This run uses the ASAP7 PDK with modified .lib files. The gates' delay, capacitance and power values were changed, so the results differ from those of the original ASAP7. The other PDK files (.lef, .gds, wire RC) are unchanged.

`src/rtl/mc_ctrl_pkg.sv`:
```
// rtl/mc_ctrl_pkg.sv - shared widths, command encodings and state encoding for the multi-cycle sequencer
package mc_ctrl_pkg;

  localparam int W_MEM_CMD = 2;
  localparam int W_PC_SRC  = 2;
  localparam int W_STATE   = 3;

  localparam logic [W_MEM_CMD-1:0] MEM_NOP = 2'd0;

  typedef enum logic [W_STATE-1:0] {
    S_IDLE   = 3'd0,
    S_FETCH  = 3'd1,
    S_DECODE = 3'd2,
    S_EXEC   = 3'd3,
    S_MEM    = 3'd4,
    S_WB     = 3'd5,
    S_HALT   = 3'd6,
    S_FAULT  = 3'd7
  } state_e;

  // True when the decoder asks for a data memory access
  function automatic logic is_mem(input logic [W_MEM_CMD-1:0] cmd);
    return cmd != MEM_NOP;
  endfunction

endpackage

```
`src/rtl/mc_wait_timer.sv`:
```
// rtl/mc_wait_timer.sv - bounded wait counter that flags a memory handshake timeout
module mc_wait_timer #(
  parameter int TIMEOUT = 16
) (
  input  logic clk,
  input  logic rst,
  input  logic i_clr,
  input  logic i_en,
  output logic o_expired
);

  // LAST is the count value seen during the TIMEOUT-th waiting cycle
  localparam int LAST = (TIMEOUT == 0) ? 0 : TIMEOUT - 1;
  localparam int W    = (TIMEOUT < 2) ? 1 : $clog2(TIMEOUT);

  logic [W-1:0] r_cnt;

  // Count waiting cycles, saturating at LAST so a late ack never wraps the count
  always_ff @(posedge clk or posedge rst) begin
    if (rst) begin
      r_cnt <= '0;
    end else if (i_clr) begin
      r_cnt <= '0;
    end else if (i_en && (r_cnt != W'(LAST))) begin
      r_cnt <= r_cnt + W'(1);
    end
  end

  // A zero TIMEOUT means wait forever
  assign o_expired = (TIMEOUT != 0) && (r_cnt == W'(LAST));

endmodule

```
`src/rtl/mc_ctrl.sv`:
```
// rtl/mc_ctrl.sv - multi-cycle FETCH/DECODE/EXEC/MEM/WB sequencer with commit gating
module mc_ctrl
  import mc_ctrl_pkg::*;
#(
  parameter int TIMEOUT = 16,
  parameter int W_CNT   = 32
) (
  input  logic                 clk,
  input  logic                 rst,
  input  logic                 run,
  output logic                 imem_req,
  input  logic                 imem_ack,
  output logic                 ir_wen,
  input  logic                 dec_reg_wen,
  input  logic [W_MEM_CMD-1:0] dec_mem_cmd,
  input  logic [W_PC_SRC-1:0]  dec_pc_src,
  input  logic                 dec_break,
  output logic                 dmem_req,
  output logic [W_MEM_CMD-1:0] dmem_cmd,
  input  logic                 dmem_ack,
  output logic                 reg_wen,
  output logic                 pc_wen,
  output logic [W_PC_SRC-1:0]  pc_src,
  output logic [W_STATE-1:0]   state,
  output logic                 halted,
  output logic                 fault,
  output logic [W_CNT-1:0]     retired
);

  state_e           r_state;
  logic [W_CNT-1:0] r_retired;
  logic             w_wait_clr;
  logic             w_wait_en;
  logic             w_expired;

  // FETCH and MEM are only ever entered from a non-waiting state, so holding
  // clear outside them zeroes the counter on every entry into a wait
  assign w_wait_clr = (r_state != S_FETCH) && (r_state != S_MEM);
  assign w_wait_en  = ((r_state == S_FETCH) && !imem_ack) ||
                      ((r_state == S_MEM)   && !dmem_ack);

  mc_wait_timer #(
    .TIMEOUT (TIMEOUT)
  ) u_wait (
    .clk       (clk),
    .rst       (rst),
    .i_clr     (w_wait_clr),
    .i_en      (w_wait_en),
    .o_expired (w_expired)
  );

  // Sequencer state and retired-instruction count
  always_ff @(posedge clk or posedge rst) begin
    if (rst) begin
      r_state   <= S_IDLE;
      r_retired <= '0;
    end else begin
      case (r_state)
        S_IDLE: begin
          if (run) r_state <= S_FETCH;
        end
        S_FETCH: begin
          if (imem_ack)       r_state <= S_DECODE;
          else if (w_expired) r_state <= S_FAULT;
        end
        S_DECODE: begin
          r_state <= dec_break ? S_HALT : S_EXEC;
        end
        S_EXEC: begin
          r_state <= is_mem(dec_mem_cmd) ? S_MEM : S_WB;
        end
        S_MEM: begin
          if (dmem_ack)       r_state <= S_WB;
          else if (w_expired) r_state <= S_FAULT;
        end
        S_WB: begin
          r_retired <= r_retired + W_CNT'(1);
          r_state   <= run ? S_FETCH : S_IDLE;
        end
        default: begin
          r_state <= r_state;
        end
      endcase
    end
  end

  // Requests and commit strobes decode from the state register so an async
  // reset clears them immediately; only ir_wen qualifies on the fetch ack so
  // the IR is loaded in the cycle the fetch data is valid
  assign imem_req = (r_state == S_FETCH);
  assign ir_wen   = (r_state == S_FETCH) && imem_ack;
  assign dmem_req = (r_state == S_MEM);
  assign dmem_cmd = (r_state == S_MEM) ? dec_mem_cmd : MEM_NOP;
  assign reg_wen  = (r_state == S_WB) && dec_reg_wen;
  assign pc_wen   = (r_state == S_WB);
  assign pc_src   = dec_pc_src;
  assign state    = r_state;
  assign halted   = (r_state == S_HALT) || (r_state == S_FAULT);
  assign fault    = (r_state == S_FAULT);
  assign retired  = r_retired;

endmodule

```
`config.mk`:
```
export PLATFORM = asap7
export DESIGN_NAME = mc_ctrl
export DESIGN_NICKNAME = d
export VERILOG_FILES = /design/src/rtl/mc_ctrl_pkg.sv /design/src/rtl/mc_wait_timer.sv /design/src/rtl/mc_ctrl.sv
export SDC_FILE = /design/constraint.sdc
export NUM_CORES = 1
export LEC_CHECK = 0
export ABC_AREA = 1
export BC_NLDM_LIB_FILES = /design/modified/asap7sc7p5t_AO_RVT_FF_nldm_211120.lib /design/modified/asap7sc7p5t_INVBUF_RVT_FF_nldm_220122.lib /design/modified/asap7sc7p5t_OA_RVT_FF_nldm_211120.lib /design/modified/asap7sc7p5t_SIMPLE_RVT_FF_nldm_211120.lib /design/modified/asap7sc7p5t_SEQ_RVT_FF_nldm_220123.lib
export BUFFER_PORTS_ARGS = -buffer_cell BUFx3_ASAP7_75t_R
export CORE_ASPECT_RATIO = 2
export CORE_UTILIZATION = 60
export CORNER = BC
export DETAILED_ROUTE_END_ITERATION = 8
export PLACE_DENSITY = 0.84
export SLEW_MARGIN = 20
export SYNTH_ARGS = -nofsm -noshare
export SYNTH_HDL_FRONTEND = slang
export SYNTH_HIERARCHICAL = 1
export SYNTH_MINIMUM_KEEP_SIZE = 0
export SYNTH_SLANG_ARGS = --single-unit
```
`constraint.sdc`:
```
# times in ps, capacitances in fF
create_clock -name clk -period 650 [get_ports clk]
set_clock_uncertainty 20 [all_clocks]
set_input_delay 32.5 -clock clk [delete_from_list [all_inputs] [get_ports clk]]
set_output_delay 32.5 -clock clk [all_outputs]
set_load 5 [all_outputs]
```
`asap7_excerpts/config.mk`:
```
# Excerpt of asap7/config.mk
# A value set with ?= is a default, which the design's own settings replace.
export DONT_USE_CELLS          = *x1p*_ASAP7* *xp*_ASAP7*
export DONT_USE_CELLS          += SDF* ICG*
export MIN_ROUTING_LAYER       ?= M2
export MIN_CLK_ROUTING_LAYER   ?= M4
export MAX_ROUTING_LAYER       ?= M7
```
`asap7_excerpts/tech.lef`:
```
# Excerpt of asap7/lef/asap7_tech_1x_201209.lef
LAYER M2
  TYPE ROUTING ;
  DIRECTION HORIZONTAL ;
  WIDTH 0.018 ;
  PITCH 0.045 0.036 ;
END M2
LAYER M3
  TYPE ROUTING ;
  DIRECTION VERTICAL ;
  PITCH 0.036 ;
  WIDTH 0.018 ;
END M3
LAYER M4
  TYPE ROUTING ;
  DIRECTION HORIZONTAL ;
  PITCH 0.048 ;
  WIDTH 0.024 ;
END M4
LAYER M5
  TYPE ROUTING ;
  DIRECTION VERTICAL ;
  PITCH 0.048 ;
  WIDTH 0.024 ;
END M5
LAYER M6
  TYPE ROUTING ;
  DIRECTION HORIZONTAL ;
  PITCH 0.064 ;
  WIDTH 0.032 ;
END M6
LAYER M7
  TYPE ROUTING ;
  DIRECTION VERTICAL ;
  PITCH 0.064 ;
  WIDTH 0.032 ;
  TYPE ROUTING ;
  DIRECTION VERTICAL ;
END M7
# Excerpt of asap7/lef/asap7sc7p5t_28_R_1x_220121a.lef
SITE asap7sc7p5t
  CLASS CORE ;
  SIZE 0.054 BY 0.270 ;
END asap7sc7p5t
```
`asap7_excerpts/setRC.tcl`:
```
# Excerpt of asap7/setRC.tcl
# Resistance in kohm and capacitance in fF, per um of wire. Final timing uses extracted values instead.
set_layer_rc -layer M2 -resistance 4.62311E-02 -capacitance 1.84542E-01
set_layer_rc -layer M3 -resistance 3.63251E-02 -capacitance 1.53955E-01
set_layer_rc -layer M4 -resistance 2.03083E-02 -capacitance 1.89434E-01
set_layer_rc -layer M5 -resistance 1.93005E-02 -capacitance 1.71593E-01
set_layer_rc -layer M6 -resistance 1.18619E-02 -capacitance 1.76146E-01
set_layer_rc -layer M7 -resistance 1.25311E-02 -capacitance 1.47030E-01
set_wire_rc -signal -resistance 3.23151E-02 -capacitance 1.73323E-01
set_wire_rc -clock -resistance 5.13971E-02 -capacitance 1.44549E-01
```
`asap7_excerpts/modified/cells.lib`:
```
/* modified .lib (not the original values) */
/* An excerpt, not the whole library; the values are the modified ones that the flow read. It holds,
   for a selection of cell families, the type with the most total area after synthesis (run 1). Some
   cells of the worst setup path after synthesis (run 1) are included. Delay tables are given for
   some arcs of that path, cut to the rows and columns near its slews and loads. Where several
   tables fit an arc's edges, the slowest sets its delay; tables that set no delay on this path are
   left out. The other tables are samples, cut to their first index points. All files have the units
   and conditions of the first. Everything else is left out. */
/* /design/modified/asap7sc7p5t_AO_RVT_FF_nldm_211120.lib (modified) */
library (asap7sc7p5t_AO_RVT_FF_nldm_211120) {
  delay_model : table_lookup;
  capacitive_load_unit (1,ff);
  leakage_power_unit : "1pW";
  time_unit : "1ps";
  voltage_unit : "1V";
  input_threshold_pct_fall : 50;
  input_threshold_pct_rise : 50;
  nom_voltage : 0.77;
  output_threshold_pct_fall : 50;
  output_threshold_pct_rise : 50;
  slew_lower_threshold_pct_fall : 10;
  slew_lower_threshold_pct_rise : 10;
  slew_upper_threshold_pct_fall : 90;
  slew_upper_threshold_pct_rise : 90;
  lu_table_template (delay_template_7x7_x1) {
    variable_1 : input_net_transition;
    variable_2 : total_output_net_capacitance;
  }
  cell (AO21x1_ASAP7_75t_R) {
    area : 0.08748;
    pin (Y) {
      direction : output;
      function : "(A1 * A2) + (B)";
      timing () {
        related_pin : "B";
        timing_sense : positive_unate;
        timing_type : combinational;
        when : "(!A1 * A2)";
        cell_rise (delay_template_7x7_x1) {
          index_1 ("5, 10");
          index_2 ("0.72, 1.44");
          values ( \
            "10.1361, 12.2281", \
            "11.5952, 13.6596" \
          );
        }
      }
    }
    pin (A1) {
      direction : input;
      capacitance : 0.626208;
      rise_capacitance : 0.626208;
      fall_capacitance : 0.617713;
    }
    pin (A2) {
      direction : input;
      capacitance : 0.640515;
      rise_capacitance : 0.640515;
      fall_capacitance : 0.640341;
    }
    pin (B) {
      direction : input;
      capacitance : 0.640808;
      rise_capacitance : 0.633086;
      fall_capacitance : 0.640808;
    }
  }
  cell (AOI21x1_ASAP7_75t_R) {
    area : 0.11664;
    leakage_power () {
      value : 42.0122;
    }
    pin (Y) {
      direction : output;
      function : "(!A1 * !B) + (!A2 * !B)";
    }
    pin (A1) {
      direction : input;
      capacitance : 1.25219;
      rise_capacitance : 1.23551;
      fall_capacitance : 1.25219;
    }
    pin (A2) {
      direction : input;
      capacitance : 1.10067;
      rise_capacitance : 1.09973;
      fall_capacitance : 1.10067;
    }
    pin (B) {
      direction : input;
      capacitance : 1.25404;
      rise_capacitance : 1.25404;
      fall_capacitance : 1.25152;
    }
  }
}
/* /design/modified/asap7sc7p5t_INVBUF_RVT_FF_nldm_220122.lib (modified) */
library (asap7sc7p5t_INVBUF_RVT_FF_nldm_211120) {
  lu_table_template (delay_template_7x7_x1) {
    variable_1 : input_net_transition;
    variable_2 : total_output_net_capacitance;
  }
  cell (BUFx12f_ASAP7_75t_R) {
    area : 0.26244;
    leakage_power () {
      value : 287.023;
    }
    pin (Y) {
      direction : output;
      function : "A";
    }
    pin (A) {
      direction : input;
      capacitance : 3.40829;
      rise_capacitance : 3.40829;
      fall_capacitance : 3.40195;
    }
  }
  cell (BUFx2_ASAP7_75t_R) {
    area : 0.0729;
    pin (Y) {
      direction : output;
      function : "A";
      timing () {
        related_pin : "A";
        timing_sense : positive_unate;
        timing_type : combinational;
        cell_rise (delay_template_7x7_x1) {
          index_1 ("5, 10");
          index_2 ("5.76, 11.52");
          values ( \
            "22.3264, 31.328", \
            "24.1112, 33.1112" \
          );
        }
      }
    }
    pin (A) {
      direction : input;
      capacitance : 0.755925;
      rise_capacitance : 0.755925;
      fall_capacitance : 0.755485;
    }
  }
  cell (INVx1_ASAP7_75t_R) {
    area : 0.04374;
    leakage_power () {
      value : 15.3296;
    }
    pin (Y) {
      direction : output;
      function : "!A";
    }
    pin (A) {
      direction : input;
      capacitance : 0.840971;
      rise_capacitance : 0.840924;
      fall_capacitance : 0.840971;
    }
  }
  cell (INVx3_ASAP7_75t_R) {
    area : 0.0729;
    pin (Y) {
      direction : output;
      function : "!A";
      timing () {
        related_pin : "A";
        timing_sense : negative_unate;
        timing_type : combinational;
        cell_rise (delay_template_7x7_x1) {
          index_1 ("40, 80");
          index_2 ("5.76, 11.52");
          values ( \
            "18.3159, 25.9185", \
            "24.6373, 34.5826" \
          );
        }
      }
    }
    pin (A) {
      direction : input;
      capacitance : 2.41012;
      rise_capacitance : 2.40916;
      fall_capacitance : 2.41012;
    }
  }
}
/* /design/modified/asap7sc7p5t_OA_RVT_FF_nldm_211120.lib (modified) */
library (asap7sc7p5t_OA_RVT_FF_nldm_211120) {
  lu_table_template (delay_template_7x7_x1) {
    variable_1 : input_net_transition;
    variable_2 : total_output_net_capacitance;
  }
  cell (OAI21x1_ASAP7_75t_R) {
    area : 0.11664;
    leakage_power () {
      value : 59.5235;
    }
    pin (Y) {
      direction : output;
      function : "(!A1 * !A2) + (!B)";
      timing () {
        related_pin : "A1";
        timing_sense : negative_unate;
        timing_type : combinational;
        cell_rise (delay_template_7x7_x1) {
          index_1 ("5, 10");
          index_2 ("0.72, 1.44");
          values ( \
            "9.53012, 11.925", \
            "11.4119, 13.7692" \
          );
        }
      }
    }
    pin (A1) {
      direction : input;
      capacitance : 1.36313;
      rise_capacitance : 1.36313;
      fall_capacitance : 1.34741;
    }
    pin (A2) {
      direction : input;
      capacitance : 1.18681;
      rise_capacitance : 1.18537;
      fall_capacitance : 1.18681;
    }
    pin (B) {
      direction : input;
      capacitance : 1.51678;
      rise_capacitance : 1.5161;
      fall_capacitance : 1.51678;
    }
  }
}
/* /design/modified/asap7sc7p5t_SIMPLE_RVT_FF_nldm_211120.lib (modified) */
library (asap7sc7p5t_SIMPLE_RVT_FF_nldm_250407) {
  lu_table_template (delay_template_7x7) {
    variable_1 : input_net_transition;
    variable_2 : total_output_net_capacitance;
  }
  power_lut_template (power_template_7x7) {
    variable_1 : input_transition_time;
    variable_2 : total_output_net_capacitance;
  }
  cell (AND3x1_ASAP7_75t_R) {
    area : 0.08748;
    cell_leakage_power : 52.2307;
    leakage_power () {
      value : 52.2307;
    }
    pin (Y) {
      direction : output;
      function : "(A * B * C)";
      timing () {
        related_pin : "C";
        timing_sense : positive_unate;
        timing_type : combinational;
        cell_rise (delay_template_7x7) {
          index_1 ("5, 10");
          index_2 ("0.72, 1.44");
          values ( \
            "13.7075, 15.7915", \
            "14.2432, 16.3234" \
          );
        }
      }
      internal_power () {
        related_pin : "C";
        rise_power (power_template_7x7) {
          index_1 ("5, 10");
          index_2 ("0.72, 1.44");
          values ( \
            "0.416444, 0.427753", \
            "0.404164, 0.415351" \
          );
        }
      }
    }
    pin (A) {
      direction : input;
      capacitance : 0.620656;
      rise_capacitance : 0.619801;
      fall_capacitance : 0.620656;
    }
    pin (B) {
      direction : input;
      capacitance : 0.581825;
      rise_capacitance : 0.581825;
      fall_capacitance : 0.571212;
    }
    pin (C) {
      direction : input;
      capacitance : 0.613146;
      rise_capacitance : 0.613146;
      fall_capacitance : 0.601804;
    }
  }
  cell (NOR2x1_ASAP7_75t_R) {
    area : 0.08748;
    cell_leakage_power : 32.5698;
    leakage_power () {
      value : 32.5698;
    }
    pin (Y) {
      direction : output;
      function : "(!A * !B)";
      timing () {
        related_pin : "A";
        timing_sense : negative_unate;
        timing_type : combinational;
        cell_fall (delay_template_7x7) {
          index_1 ("20, 40");
          index_2 ("2.88, 5.76, 11.52");
          values ( \
            "18.5723, 26.0783, 40.8405", \
            "24.0313, 32.9643, 47.9724" \
          );
        }
      }
    }
    pin (A) {
      direction : input;
      capacitance : 1.26375;
      rise_capacitance : 1.22119;
      fall_capacitance : 1.26375;
    }
    pin (B) {
      direction : input;
      capacitance : 1.28086;
      rise_capacitance : 1.28086;
      fall_capacitance : 1.27859;
    }
  }
  cell (OR4x1_ASAP7_75t_R) {
    area : 0.10206;
    cell_leakage_power : 38.9254;
    leakage_power () {
      value : 38.9254;
    }
    pin (Y) {
      direction : output;
      function : "(A) + (B) + (C) + (D)";
      timing () {
        related_pin : "A";
        timing_sense : positive_unate;
        timing_type : combinational;
        cell_rise (delay_template_7x7) {
          index_1 ("5, 10");
          index_2 ("0.72, 1.44, 2.88");
          values ( \
            "9.46495, 11.4192, 15.0843", \
            "10.8173, 12.7739, 16.4497" \
          );
        }
      }
    }
    pin (A) {
      direction : input;
      capacitance : 0.854009;
      rise_capacitance : 0.854009;
      fall_capacitance : 0.851994;
    }
    pin (B) {
      direction : input;
      capacitance : 0.797739;
      rise_capacitance : 0.782787;
      fall_capacitance : 0.797739;
    }
    pin (C) {
      direction : input;
      capacitance : 0.796034;
      rise_capacitance : 0.779566;
      fall_capacitance : 0.796034;
    }
    pin (D) {
      direction : input;
      capacitance : 0.819576;
      rise_capacitance : 0.801671;
      fall_capacitance : 0.819576;
    }
  }
  cell (TIEHIx1_ASAP7_75t_R) {
    area : 0.04374;
    cell_leakage_power : 0.67458;
    leakage_power () {
      value : 0.67458;
    }
    pin (H) {
      direction : output;
      function : "1";
    }
  }
  cell (XOR2x2_ASAP7_75t_R) {
    area : 0.16038;
    cell_leakage_power : 66.2424;
    leakage_power () {
      value : 66.2424;
    }
    pin (Y) {
      direction : output;
      function : "(A * !B) + (!A * B)";
      timing () {
        related_pin : "A";
        timing_sense : non_unate;
        timing_type : combinational;
        cell_rise (delay_template_7x7) {
          index_1 ("5, 10");
          index_2 ("1.44, 2.88");
          values ( \
            "15.7255, 17.4855", \
            "16.7244, 18.4872" \
          );
        }
      }
      internal_power () {
        related_pin : "B";
        rise_power (power_template_7x7) {
          index_1 ("5, 10, 20");
          index_2 ("1.44, 2.88, 5.76");
          values ( \
            "1.10267, 1.11418, 1.13319", \
            "1.09223, 1.10607, 1.12111", \
            "1.08631, 1.0993, 1.11614" \
          );
        }
      }
    }
    pin (A) {
      direction : input;
      capacitance : 1.15516;
      rise_capacitance : 1.06571;
      fall_capacitance : 1.15516;
    }
    pin (B) {
      direction : input;
      capacitance : 1.25482;
      rise_capacitance : 1.25482;
      fall_capacitance : 1.24723;
    }
  }
}
/* /design/modified/asap7sc7p5t_SEQ_RVT_FF_nldm_220123.lib (modified) */
library (asap7sc7p5t_SEQ_RVT_FF_nldm_220123) {
  lu_table_template (delay_template_7x7) {
    variable_1 : input_net_transition;
    variable_2 : total_output_net_capacitance;
  }
  power_lut_template (passive_power_template_7x1) {
    variable_1 : input_transition_time;
  }
  cell (DFFASRHQNx1_ASAP7_75t_R) {
    area : 0.37908;
    leakage_power () {
      value : 108.682;
    }
    pin (QN) {
      direction : output;
      function : "IQN";
      timing () {
        related_pin : "CLK";
        timing_sense : non_unate;
        timing_type : rising_edge;
        cell_fall (delay_template_7x7) {
          index_1 ("5, 10, 20");
          index_2 ("2.88, 5.76");
          values ( \
            "53.3025, 64.2845", \
            "55.0557, 66.0344", \
            "58.253, 69.2322" \
          );
        }
      }
    }
    pin (CLK) {
      direction : input;
      capacitance : 0.538373;
      rise_capacitance : 0.538373;
      fall_capacitance : 0.538165;
      internal_power () {
        when : "(!D * !RESETN * !SETN * !QN)";
        rise_power (passive_power_template_7x1) {
          index_1 ("5, 10, 20");
          values ( \
            "0.337845, 0.332957, 0.328222" \
          );
        }
      }
    }
    pin (D) {
      direction : input;
      capacitance : 0.667069;
      rise_capacitance : 0.667069;
      fall_capacitance : 0.663947;
    }
    pin (RESETN) {
      direction : input;
      capacitance : 0.859113;
      rise_capacitance : 0.859113;
      fall_capacitance : 0.856324;
    }
    pin (SETN) {
      direction : input;
      capacitance : 1.24597;
      rise_capacitance : 1.24346;
      fall_capacitance : 1.24597;
    }
    ff (IQN,IQNN) {
      clear : "!SETN";
      clocked_on : "CLK";
      next_state : "!D";
      preset : "!RESETN";
    }
  }
}
```
Results with the modified .lib:
Use of the excerpt's cells after synthesis (run 1)

Instances and area:

| cell type        | number | total area (um^2) |
|---|---|---|
| DFFASRHQNx1      | 39     | 14.784 |
| XOR2x2           | 31     | 4.972 |
| AND3x1           | 43     | 3.762 |
| NOR2x1           | 29     | 2.537 |
| INVx1            | 49     | 2.143 |
| AOI21x1          | 4      | 0.467 |
| AO21x1           | 5      | 0.437 |
| OAI21x1          | 3      | 0.350 |
| BUFx12f          | 1      | 0.262 |
| BUFx2            | 3      | 0.219 |
| OR4x1            | 1      | 0.102 |
| TIEHIx1          | 2      | 0.087 |
| INVx3            | 1      | 0.073 |
| other types (16) | 61     | 6.284 |
| total            | 272    | 36.479 |

Slew, load and delay along the worst setup path after synthesis (run 1)

Ideal clock, no wire load.

Path kind: reg2reg
Clock arrival at the launching flip-flop: 0.0 ps

Arc by arc:

| cell type   | timing arc | edges        | input slew (ps) | output load (fF) | arc delay (ps) | output arrival (ps) |
|---|---|---|---|---|---|---|
| DFFASRHQNx1 | CLK to QN  | rise to fall | 0.0             | 5.42             | 61.3           | 61.3 |
| INVx3       | A to Y     | fall to rise | 44.3            | 10.83            | 25.9           | 87.2 |
| AND3x1      | A to Y     | rise to rise | 32.8            | 0.76             | 17.7           | 104.9 |
| BUFx2       | A to Y     | rise to rise | 8.4             | 7.65             | 26.5           | 131.4 |
| NOR2x1      | A to Y     | rise to fall | 29.6            | 4.96             | 27.1           | 158.5 |
| INVx1       | A to Y     | fall to rise | 35.4            | 1.08             | 13.4           | 171.9 |
| AND2x2      | A to Y     | rise to rise | 16.1            | 0.61             | 12.2           | 184.1 |
| AND3x1      | C to Y     | rise to rise | 4.9             | 0.63             | 13.4           | 197.5 |
| AO21x1      | B to Y     | rise to rise | 7.1             | 0.67             | 10.6           | 208.1 |

Arrival: 208.1 ps
Required time: 613.2 ps
Setup slack: 405.1 ps

Results with the modified .lib:
==> results.py, run 1 <==
metrics = {
    "status": {
        "status": "finished clean",
    },
    "critical_path": {
        "path_class": "reg2out",
        "worstPathMaxFanout": 8,
        "cp-end-kind": "output port",
        "required_ps": 598,
        "start_kind": "flop",
        "worstPathArrival_ps": 215,
    },
    "synth": {
        "yosysSeqAreaShare_pct": 40.5,
        "synth-async-reset-ratio_pct": 100,
        "ys_types": 29,
        "synthAdderAreaFrac_pct": 0,
        "syn_inst": 272,
        "synth_area_leaders": "DFFASRHQNx1, XOR2x2, AND3x1",
        "syn_area_um2": 36.5,
        "yosysTopAreaCell": "DFFASRHQNx1",
        "synthXorXnorAreaFrac_pct": 15.0,
        "syn_area_per_cell_um2": 0.134,
        "synth_top_area_share_pct": 40.5,
        "synth_comb_area_leader": "simple AND/OR/NAND/NOR gates",
        "yosys.area_share.simple_pct": 31.9,
        "ys_ff_latch": 39,
        "synthesis.yosys.warnings": 33,
        "synth_compound_area_share_pct": 4.12,
        "synth_flop_cell": "DFFASRHQNx1",
    },
    "placed_design": {
        "dp_slack_ps": 409,
        "port_buffers": 52,
        "gp_congestion": 0.536,
        "dp_hpwl_um": 550,
    },
    "min_path": {
        "hp-class": "in2async",
    },
    "clock_tree": {
        "path_clk_slew_ps": 20,
        "clk_latency_ps": 52,
        "cts.sink_count": 39,
        "cts_buffer_depth": 2,
        "cts.htree.levels": 2,
        "cts_made_buffers": 5,
        "cts-root-buf": "BUFx4",
        "postCtsSetupBuffers": 0,
        "cts_tree": "built",
    },
    "power_and_ir_drop": {
        "p_per_area_nw_per_um2": 6570,
        "vdd_drop_max_uv": 4570,
        "p_leak_nw": 14.4,
    },
    "routing": {
        "ant_nets": 0,
        "num_vias": 2543,
        "route.detailed.drc": 0,
        "routed_wl_um": 685,
        "first_pass_iters": 3,
        "viasPerCell": 5.65,
        "avgRoutedWirePerCell_um": 1.52,
        "dr.first_iter.drc_count": 30,
    },
    "timing": {
        "relSlewSlack_pct": 25.1,
        "finalSetupTns_ps": 0,
        "final_hold_viol_count": 0,
        "setup_ws_ps": 382,
        "post-route-period-util_pct": 41.2,
        "max_freq_ghz": 3.74,
        "rsz0062_at_grt": "no",
        "worst_pin_slew_ps": 240,
        "maxSlewViolCount": 0,
        "fin_crit_ps": 268,
        "finalSetupViolations": 0,
    },
    "finish": {
        "num-fill-cells": 326,
        "final_nets": 380,
        "layout-drive-gt1-share_pct": 39.2,
        "most-common-layout-cells": "BUFx3, INVx1, AND3x1, DFFASRHQNx1, TIEHIx1",
        "diodes": 0,
        "final_common_cell": "BUFx3",
        "area_growth_pct": 24.7,
        "fin_util_pct": 77.3,
    },
    "die": {
        "start_util_pct": 61.9,
        "dieHeight_um": 13.0,
        "chipWidth_um": 7.51,
        "ios": 57,
        "design.core.area_um2": 58.9,
        "fp.dieArea_um2": 97.9,
        "rows": 40,
    },
    "global_route": {
        "grt.overflow.total": 0,
        "track_usage_pct": 8.99,
        "grt_pass1_vias": 2577,
        "grt_start_max_net_pins": 36,
        "grt_pass1_wl_um": 1130,
    },
    "run": {
        "maxCapViolations": 0,
    },
}
## state kept, by name, indices dropped and copies added, names as in the netlist
register,count
retired,32
u_wait/r_cnt,4
state,3
## per-layer routing
layer / routed length (um) / GRT usage (%) / up-vias
M2: 198 / 14.3 / 1381
M1: - / - / 996
M7: 0 / 0 / -
M5: 34 / 3.95 / 0
M3: 401 / 21.8 / 120
M6: 0 / 0 / 0
M4: 51 / 3.13 / 46
## per-stage QoR
| stage | power, mW | cells | area (um^2) | hold WS (ps) |
|---|---|---|---|---|
| after floorplan | 0.223 | 309 | 38.1 | 8.36 |
| after global placement | 0.247 | 436 | 44.4 | 22.1 |
| after detailed placement | 0.248 | 436 | 44.4 | 22.2 |
| after CTS | 0.299 | 450 | 45.5 | 0.324 |
| after global routing | 0.308 | 450 | 45.5 | 2.25 |
| final | 0.299 | 450 | 45.5 | 2.86 |
## path summary, 6_finish.rpt
kind / from / endpoint / slack (ps) / cells after the start
min in group clk: dec_mem_cmd[0] / state[0]$_DFFE_PP0P_ / 5 / 5
min: rst / u_wait/r_cnt[2]$_DFFE_PP0P_ / 3 / 5
max in group asynchronous: rst / retired[11]$_DFFE_PP0P_ / 539 / 3
max reg2reg: state[0]$_DFFE_PP0P_ / u_wait/r_cnt[2]$_DFFE_PP0P_ / 401 / 7
max: state[0]$_DFFE_PP0P_ / ir_wen / 382 / 4
min reg2reg: retired[30]$_DFFE_PP0P_ / retired[30]$_DFFE_PP0P_ / 29 / 2
## logic make-up after synthesis
kind of cell	Yosys count
and+or+nand+nor	126
buffers and inverters	57
DFF	39
xor gates and xnor gates	34
AOI/OAI and AO/OA	14
other	2
## cell usage after synthesis, types with 2 or more instances
master       instances
AND2x2              35
AND3x1              43
AND4x1               8
AND4x2               3
AO21x1               5
AOI21x1              4
BUFx2                3
DFFASRHQNx1         39
INVx1               49
NOR2x1              29
NOR3x1               2
OAI21x1              3
TIEHIx1              2
XNOR2x2              2
XOR2x2              31
## where the power goes
part           total (mW)  leakage, nW  switching (mW)  internal, mW
clock              0.0517        0.272          0.0320        0.0197
sequential         0.0929         2.28          0.0190        0.0739
combinational       0.154         11.8          0.0919        0.0625
total               0.299         14.4           0.143         0.156
## what timing repair did
item                                   CTS  global route
gates resized for setup                  0             0
endpoints found under the hold margin    7             0
hold buffers                             6             0
## critical path, cell delays in order, from the launching register on
cell and delay, ps:
DFFASRHQNx1 79, INVx5 19, AND3x1 30, AND2x4 15
BUFx3 19
## cell type report
type	count	area (um^2)	area share (%)
multi-input combinational	174	18.6	40.9
sequential	39	14.8	32.5
timing repair buffer	58	4.99	11.0
inverter	52	2.38	5.22
tap	80	2.33	5.13
tie	39	1.71	3.75
clock buffer	7	0.656	1.44
clock inverter	1	0.0583	0.128
Note: power is estimated with default switching activity, not from simulation.
==> inputs of run 2 (changes only) <==
--- a/config.mk
+++ b/config.mk
@@ -9,10 +9,10 @@
 export BC_NLDM_LIB_FILES = /design/modified/asap7sc7p5t_AO_RVT_FF_nldm_211120.lib /design/modified/asap7sc7p5t_INVBUF_RVT_FF_nldm_220122.lib /design/modified/asap7sc7p5t_OA_RVT_FF_nldm_211120.lib /design/modified/asap7sc7p5t_SIMPLE_RVT_FF_nldm_211120.lib /design/modified/asap7sc7p5t_SEQ_RVT_FF_nldm_220123.lib
 export BUFFER_PORTS_ARGS = -buffer_cell BUFx3_ASAP7_75t_R
 export CORE_ASPECT_RATIO = 2
-export CORE_UTILIZATION = 60
+export CORE_UTILIZATION = 56
 export CORNER = BC
 export DETAILED_ROUTE_END_ITERATION = 8
-export PLACE_DENSITY = 0.84
+export PLACE_DENSITY = 0.79
 export SLEW_MARGIN = 20
 export SYNTH_ARGS = -nofsm -noshare
 export SYNTH_HDL_FRONTEND = slang
==> constraint.sdc (replaced) <==
# times in ps, capacitances in fF
create_clock -name clk -period 260 [get_ports clk]
set_clock_uncertainty 20 [all_clocks]
set_input_delay 13 -clock clk [delete_from_list [all_inputs] [get_ports clk]]
set_output_delay 13 -clock clk [all_outputs]
set_load 5 [all_outputs]
Results with the modified .lib:
==> results.py, run 2 (synthesis results as in run 1) <==
metrics = {
    "placed_design": {
        "dp_slack_ps": 18.6,
        "port_buffers": 52,
        "gp_congestion": 0.523,
        "placed_cell_area_um2": 44.6,
        "dp_hpwl_um": 542,
    },
    "die": {
        "rows": 41,
        "start_util_pct": 58.1,
        "design.core.area_um2": 62.8,
        "chipWidth_um": 7.71,
        "fp.dieArea_um2": 103,
        "dieHeight_um": 13.4,
        "ios": 57,
    },
    "critical_path": {
        "crit_path_top_delay_cell": "DFFASRHQNx1",
        "r2r_cells": 7,
        "required_ps": 227,
        "worstPathMaxFanout": 8,
        "r2r-start": "state[0]$_DFFE_PP0P_",
        "rrSetupSlack_ps": 15,
        "slowest_delay_ps": 79,
        "cp-end-kind": "output port",
        "start_kind": "flop",
        "crit_path_start": "state[0]$_DFFE_PP0P_",
        "crit_chain": "INVx5 -> AND3x1 -> AND2x4 -> BUFx3",
        "worstPathArrival_ps": 214,
        "path_class": "reg2out",
        "timing.rr.end": "u_wait/r_cnt[2]$_DFFE_PP0P_",
    },
    "routing": {
        "wl_m2_um": 201,
        "viasPerCell": 5.57,
        "first_pass_iters": 2,
        "highest_layer": "M5",
        "dr_wl_m4_um": 53,
        "dr.first_iter.drc_count": 65,
        "route.detailed.drc": 0,
        "ant_nets": 0,
        "wl_m3_um": 380,
        "num_vias": 2572,
        "routed_wl_um": 667,
        "avgRoutedWirePerCell_um": 1.44,
    },
    "clock_tree": {
        "cts_made_buffers": 5,
        "clk_latency_ps": 52,
        "cts.sink_count": 39,
        "cts_tree": "built",
        "path_clk_slew_ps": 21,
        "cts-root-buf": "BUFx4",
        "cts_resized": 0,
        "cts_buffer_depth": 2,
        "cts.htree.levels": 2,
    },
    "min_path": {
        "min_path_cells": 6,
        "hold_end": "state[0]$_DFFE_PP0P_",
        "worstHoldStart": "dec_mem_cmd[1]",
        "hp-class": "in2reg",
    },
    "finish": {
        "largest_register_ff_count": 32,
        "final_area_um2": 46.5,
        "final_common_cell": "BUFx3",
        "most-common-layout-cells": "BUFx3, INVx1, AND3x1, DFFASRHQNx1, TIEHIx1",
        "layout-drive-gt1-share_pct": 40.8,
        "diodes": 0,
        "fin_util_pct": 74.0,
        "area_growth_pct": 27.4,
        "final_nets": 390,
    },
    "status": {
        "status": "finished clean",
    },
    "timing": {
        "relSlewSlack_pct": 58.7,
        "max_freq_ghz": 4.05,
        "setup_ws_ps": 12.9,
        "hold_ws_ps": 2.07,
        "worst_pin_slew_ps": 132,
        "rsz0062_at_grt": "no",
        "fin_crit_ps": 247,
        "finalSetupTns_ps": 0,
        "maxSlewViolCount": 0,
        "finalSetupViolations": 0,
        "post-route-period-util_pct": 95.0,
        "final_hold_viol_count": 0,
    },
    "global_route": {
        "grt.overflow.total": 0,
        "grt_pass1_vias": 2607,
        "track_usage_pct": 8.51,
        "grt_start_max_net_pins": 19,
        "grt_pass1_wl_um": 1140,
    },
    "run": {
        "maxCapViolations": 0,
    },
    "power_and_ir_drop": {
        "p_per_area_nw_per_um2": 16800,
        "vdd_drop_max_uv": 9280,
        "p_leak_nw": 14.7,
    },
}
## run 2: changes by cell type in the layout (fill, tap and decap cells not counted), sizes merged
| cell | delta |
|---|---|
| INV | +1 |
| BUF | +9 |
## run 2: worst max-delay path by stage
stage	end	slack, ps	cells after the start
floorplan	u_wait/r_cnt[2]$_DFFE_PP0P_	15	8
global placement	u_wait/r_cnt[2]$_DFFE_PP0P_	24	7
detailed placement	u_wait/r_cnt[2]$_DFFE_PP0P_	19	7
CTS	ir_wen	13	4
global route	ir_wen	6	4
finish	ir_wen	13	4
## run 2: per-layer routing
layer	global-route usage [%]	vias to the layer above
M7	0	-
M6	0	0
M5	3.64	0
M4	2.55	39
M3	19.4	124
M2	15.4	1392
M1	-	1017
## run 2: power by group
| group | internal, mW | total, mW | switching (mW) |
|---|---|---|---|
| clock network | 0.0578 | 0.141 | 0.0836 |
| registers | 0.184 | 0.231 | 0.0470 |
| logic | 0.170 | 0.406 | 0.236 |
## run 2: what timing repair did
item,in CTS,in global routing
setup buffers,0,0
hold endpoints to repair,26,0
hold buffers,15,0
## run 2: final cells by class
type                    instances  area, um^2
clock buffers                   6       0.685
clock inverters                 2       0.131
fillers                       367        16.3
inverters                      52        2.38
multi-input cells             174        18.6
flip-flops and latches         39        14.8
well taps                      82        2.39
tie cells                      39        1.71
repair buffers                 68        5.79
## run 2: stage by stage
step                power (mW)  instances
finish                   0.779        462
global route             0.807        462
CTS                      0.784        462
detailed placement       0.622        439
global placement         0.619        439
floorplan                0.559        309
## run 2: critical path: cells and delay by family, from the launching register on
kind / cells / cell delay [ps]
and+or+nand+nor: 2 / 44
DFF: 1 / 79
buffers and inverters: 2 / 37
==> inputs of run 3 (changes only) <==
--- a/config.mk
+++ b/config.mk
@@ -13,6 +13,7 @@
 export CORNER = BC
 export DETAILED_ROUTE_END_ITERATION = 8
 export PLACE_DENSITY = 0.79
+export SETUP_SLACK_MARGIN = 50.0
 export SLEW_MARGIN = 20
 export SYNTH_ARGS = -nofsm -noshare
 export SYNTH_HDL_FRONTEND = slang
Results with the modified .lib:
==> results.py, run 3 (synthesis results as in run 1) <==
metrics = {
    "routing": {
        "route.detailed.drc": 0,
        "wl_m2_um": 230,
        "viasPerCell": 5.72,
        "dr.first_iter.drc_count": 59,
        "highest_layer": "M5",
        "routed_wl_um": 799,
        "ant_nets": 0,
        "wl_m3_um": 463,
        "avgRoutedWirePerCell_um": 1.64,
        "first_pass_iters": 2,
        "dr_wl_m4_um": 63,
        "num_vias": 2789,
    },
    "power_and_ir_drop": {
        "p_per_area_nw_per_um2": 18300,
        "internal_power_mw": 0.514,
        "p_leak_nw": 17.9,
        "switching_power_mw": 0.426,
        "clkPwrFrac_pct": 13.4,
        "combPwrFrac_pct": 62.4,
        "vdd_drop_max_uv": 10800,
        "swShare_pct": 45.3,
        "seqPwrFrac_pct": 24.2,
    },
    "finish": {
        "final_common_cell": "BUFx3",
        "layout-drive-gt1-share_pct": 47.0,
        "largest_register_ff_count": 32,
        "num-fill-cells": 283,
        "final_nets": 417,
        "diodes": 0,
        "area_growth_pct": 40.8,
        "most-common-layout-cells": "BUFx3, INVx1, DFFASRHQNx1, TIEHIx1, AND3x1",
        "fin_util_pct": 81.9,
    },
    "placed_design": {
        "dp_slack_ps": 19.8,
        "dp_hpwl_um": 562,
        "port_buffers": 52,
        "gp_congestion": 0.523,
    },
    "min_path": {
        "min_path_cells": 7,
        "hp-class": "in2reg",
        "worstHoldStart": "run",
        "hold_end": "state[0]$_DFFE_PP0P_",
    },
    "die": {
        "rows": 41,
        "fp.dieArea_um2": 103,
        "start_util_pct": 58.1,
        "dieHeight_um": 13.4,
        "design.core.area_um2": 62.8,
        "chipWidth_um": 7.71,
        "ios": 57,
    },
    "clock_tree": {
        "clk_latency_ps": 52,
        "cts_tree": "built",
        "cts.sink_count": 39,
        "cts-root-buf": "BUFx4",
        "path_clk_slew_ps": 20,
        "cts_made_buffers": 5,
        "cts.htree.levels": 2,
        "cts_buffer_depth": 2,
    },
    "global_route": {
        "grt_pass1_wl_um": 1250,
        "grt_pass1_vias": 2754,
        "track_usage_pct": 9.62,
        "grt_start_max_net_pins": 36,
        "grt.overflow.total": 0,
    },
    "critical_path": {
        "path_class": "reg2out",
        "start_kind": "flop",
        "cp-end-kind": "output port",
        "r2r_cells": 7,
        "worstPathMaxFanout": 4,
        "rrSetupSlack_ps": 28,
        "worstPathArrival_ps": 200,
        "required_ps": 227,
        "timing.rr.end": "u_wait/r_cnt[1]$_DFFE_PP0P_",
        "r2r-start": "state[1]$_DFFE_PP0P_",
    },
    "timing": {
        "finalSetupTns_ps": 0,
        "final_hold_viol_count": 0,
        "maxSlewViolCount": 0,
        "worst_pin_slew_ps": 105,
        "relSlewSlack_pct": 67.3,
        "finalSetupViolations": 0,
        "max_freq_ghz": 4.29,
        "setup_ws_ps": 26.8,
        "rsz0062_at_grt": "yes",
        "post-route-period-util_pct": 89.7,
        "fin_crit_ps": 233,
    },
    "run": {
        "maxCapViolations": 0,
    },
    "status": {
        "status": "finished clean",
    },
}
-- run 3: changes by cell type in the layout (fill, tap and decap cells not counted) --
| cell | before | now |
|---|---|---|
| BUFx3 | 52 | 59 |
| BUFx8 | 1 | 0 |
| AND2x2 | 35 | 19 |
| AND2x4 | 1 | 17 |
| BUFx2 | 15 | 18 |
| AND3x4 | 1 | 6 |
| AND3x1 | 43 | 38 |
| INVx1 | 49 | 47 |
| BUFx6f | 1 | 18 |
| INVx2 | 2 | 3 |
| NOR2x2 | 1 | 4 |
| NOR2x1 | 29 | 26 |
| BUFx4f | 0 | 1 |
-- run 3: metal layers --
metal	GRT usage [%]	vias up
M5	4.42	0
M7	0	-
M6	0	0
M3	22.7	175
M4	3.08	49
M2	16.0	1495
M1	-	1070
-- run 3: worst max-delay path, cell delays in order (launching register included) --
cell and delay (ps):
DFFASRHQNx1 57, BUFx6f 22, BUFx6f 15, AND3x1 26, BUFx3 26
-- run 3: worst max-delay path by stage --
stage / startpoint / end / slack [ps] / cells after the start
after floorplan: state[0]$_DFFE_PP0P_ / u_wait/r_cnt[0]$_DFFE_PP0P_ / 16 / 8
after global placement: state[0]$_DFFE_PP0P_ / u_wait/r_cnt[0]$_DFFE_PP0P_ / 23 / 7
after detailed placement: state[0]$_DFFE_PP0P_ / u_wait/r_cnt[0]$_DFFE_PP0P_ / 20 / 7
after CTS: state[1]$_DFFE_PP0P_ / halted / 29 / 2
after global routing: state[0]$_DFFE_PP0P_ / dmem_req / 22 / 4
final: state[0]$_DFFE_PP0P_ / dmem_req / 27 / 4
-- run 3: layout make-up --
cell class | count | area, um^2 | share of cell area (%)
clock buffers | 6 | 0.583 | 1.14
clock inverters | 1 | 0.0729 | 0.142
inverters | 52 | 2.41 | 4.68
multi-input cells | 174 | 20.3 | 39.5
flip-flops and latches | 39 | 14.8 | 28.8
well taps | 82 | 2.39 | 4.65
tie cells | 39 | 1.71 | 3.32
repair buffers | 95 | 9.14 | 17.8
-- run 3: repair_timing --
item	in CTS	in global routing
setup buffers	15	10
endpoints found under the setup margin	26	42
hold buffers	17	0
endpoints found under the hold margin	45	0
pin swaps	9	8
cloned	0	0
resized for setup	29	19
-- run 3: stage by stage --
step	area (um^2)	hold WS (ps)	std cells	power [mW]
floorplan	38.5	-11.1	309	0.563
global placement	44.9	2.67	439	0.622
detailed placement	44.9	2.51	439	0.624
CTS	49.7	0.778	478	0.858
global route	51.4	1.31	488	0.967
finish	51.4	1.24	488	0.940
-- run 3: power groups by stage --
stage | clock [mW] | combinational [mW] | sequential (mW)
after floorplan | 0 | 0.330 | 0.233
after global placement | 0 | 0.387 | 0.236
after detailed placement | 0 | 0.388 | 0.237
after CTS | 0.127 | 0.505 | 0.226
after global routing | 0.135 | 0.602 | 0.230
final | 0.126 | 0.586 | 0.228
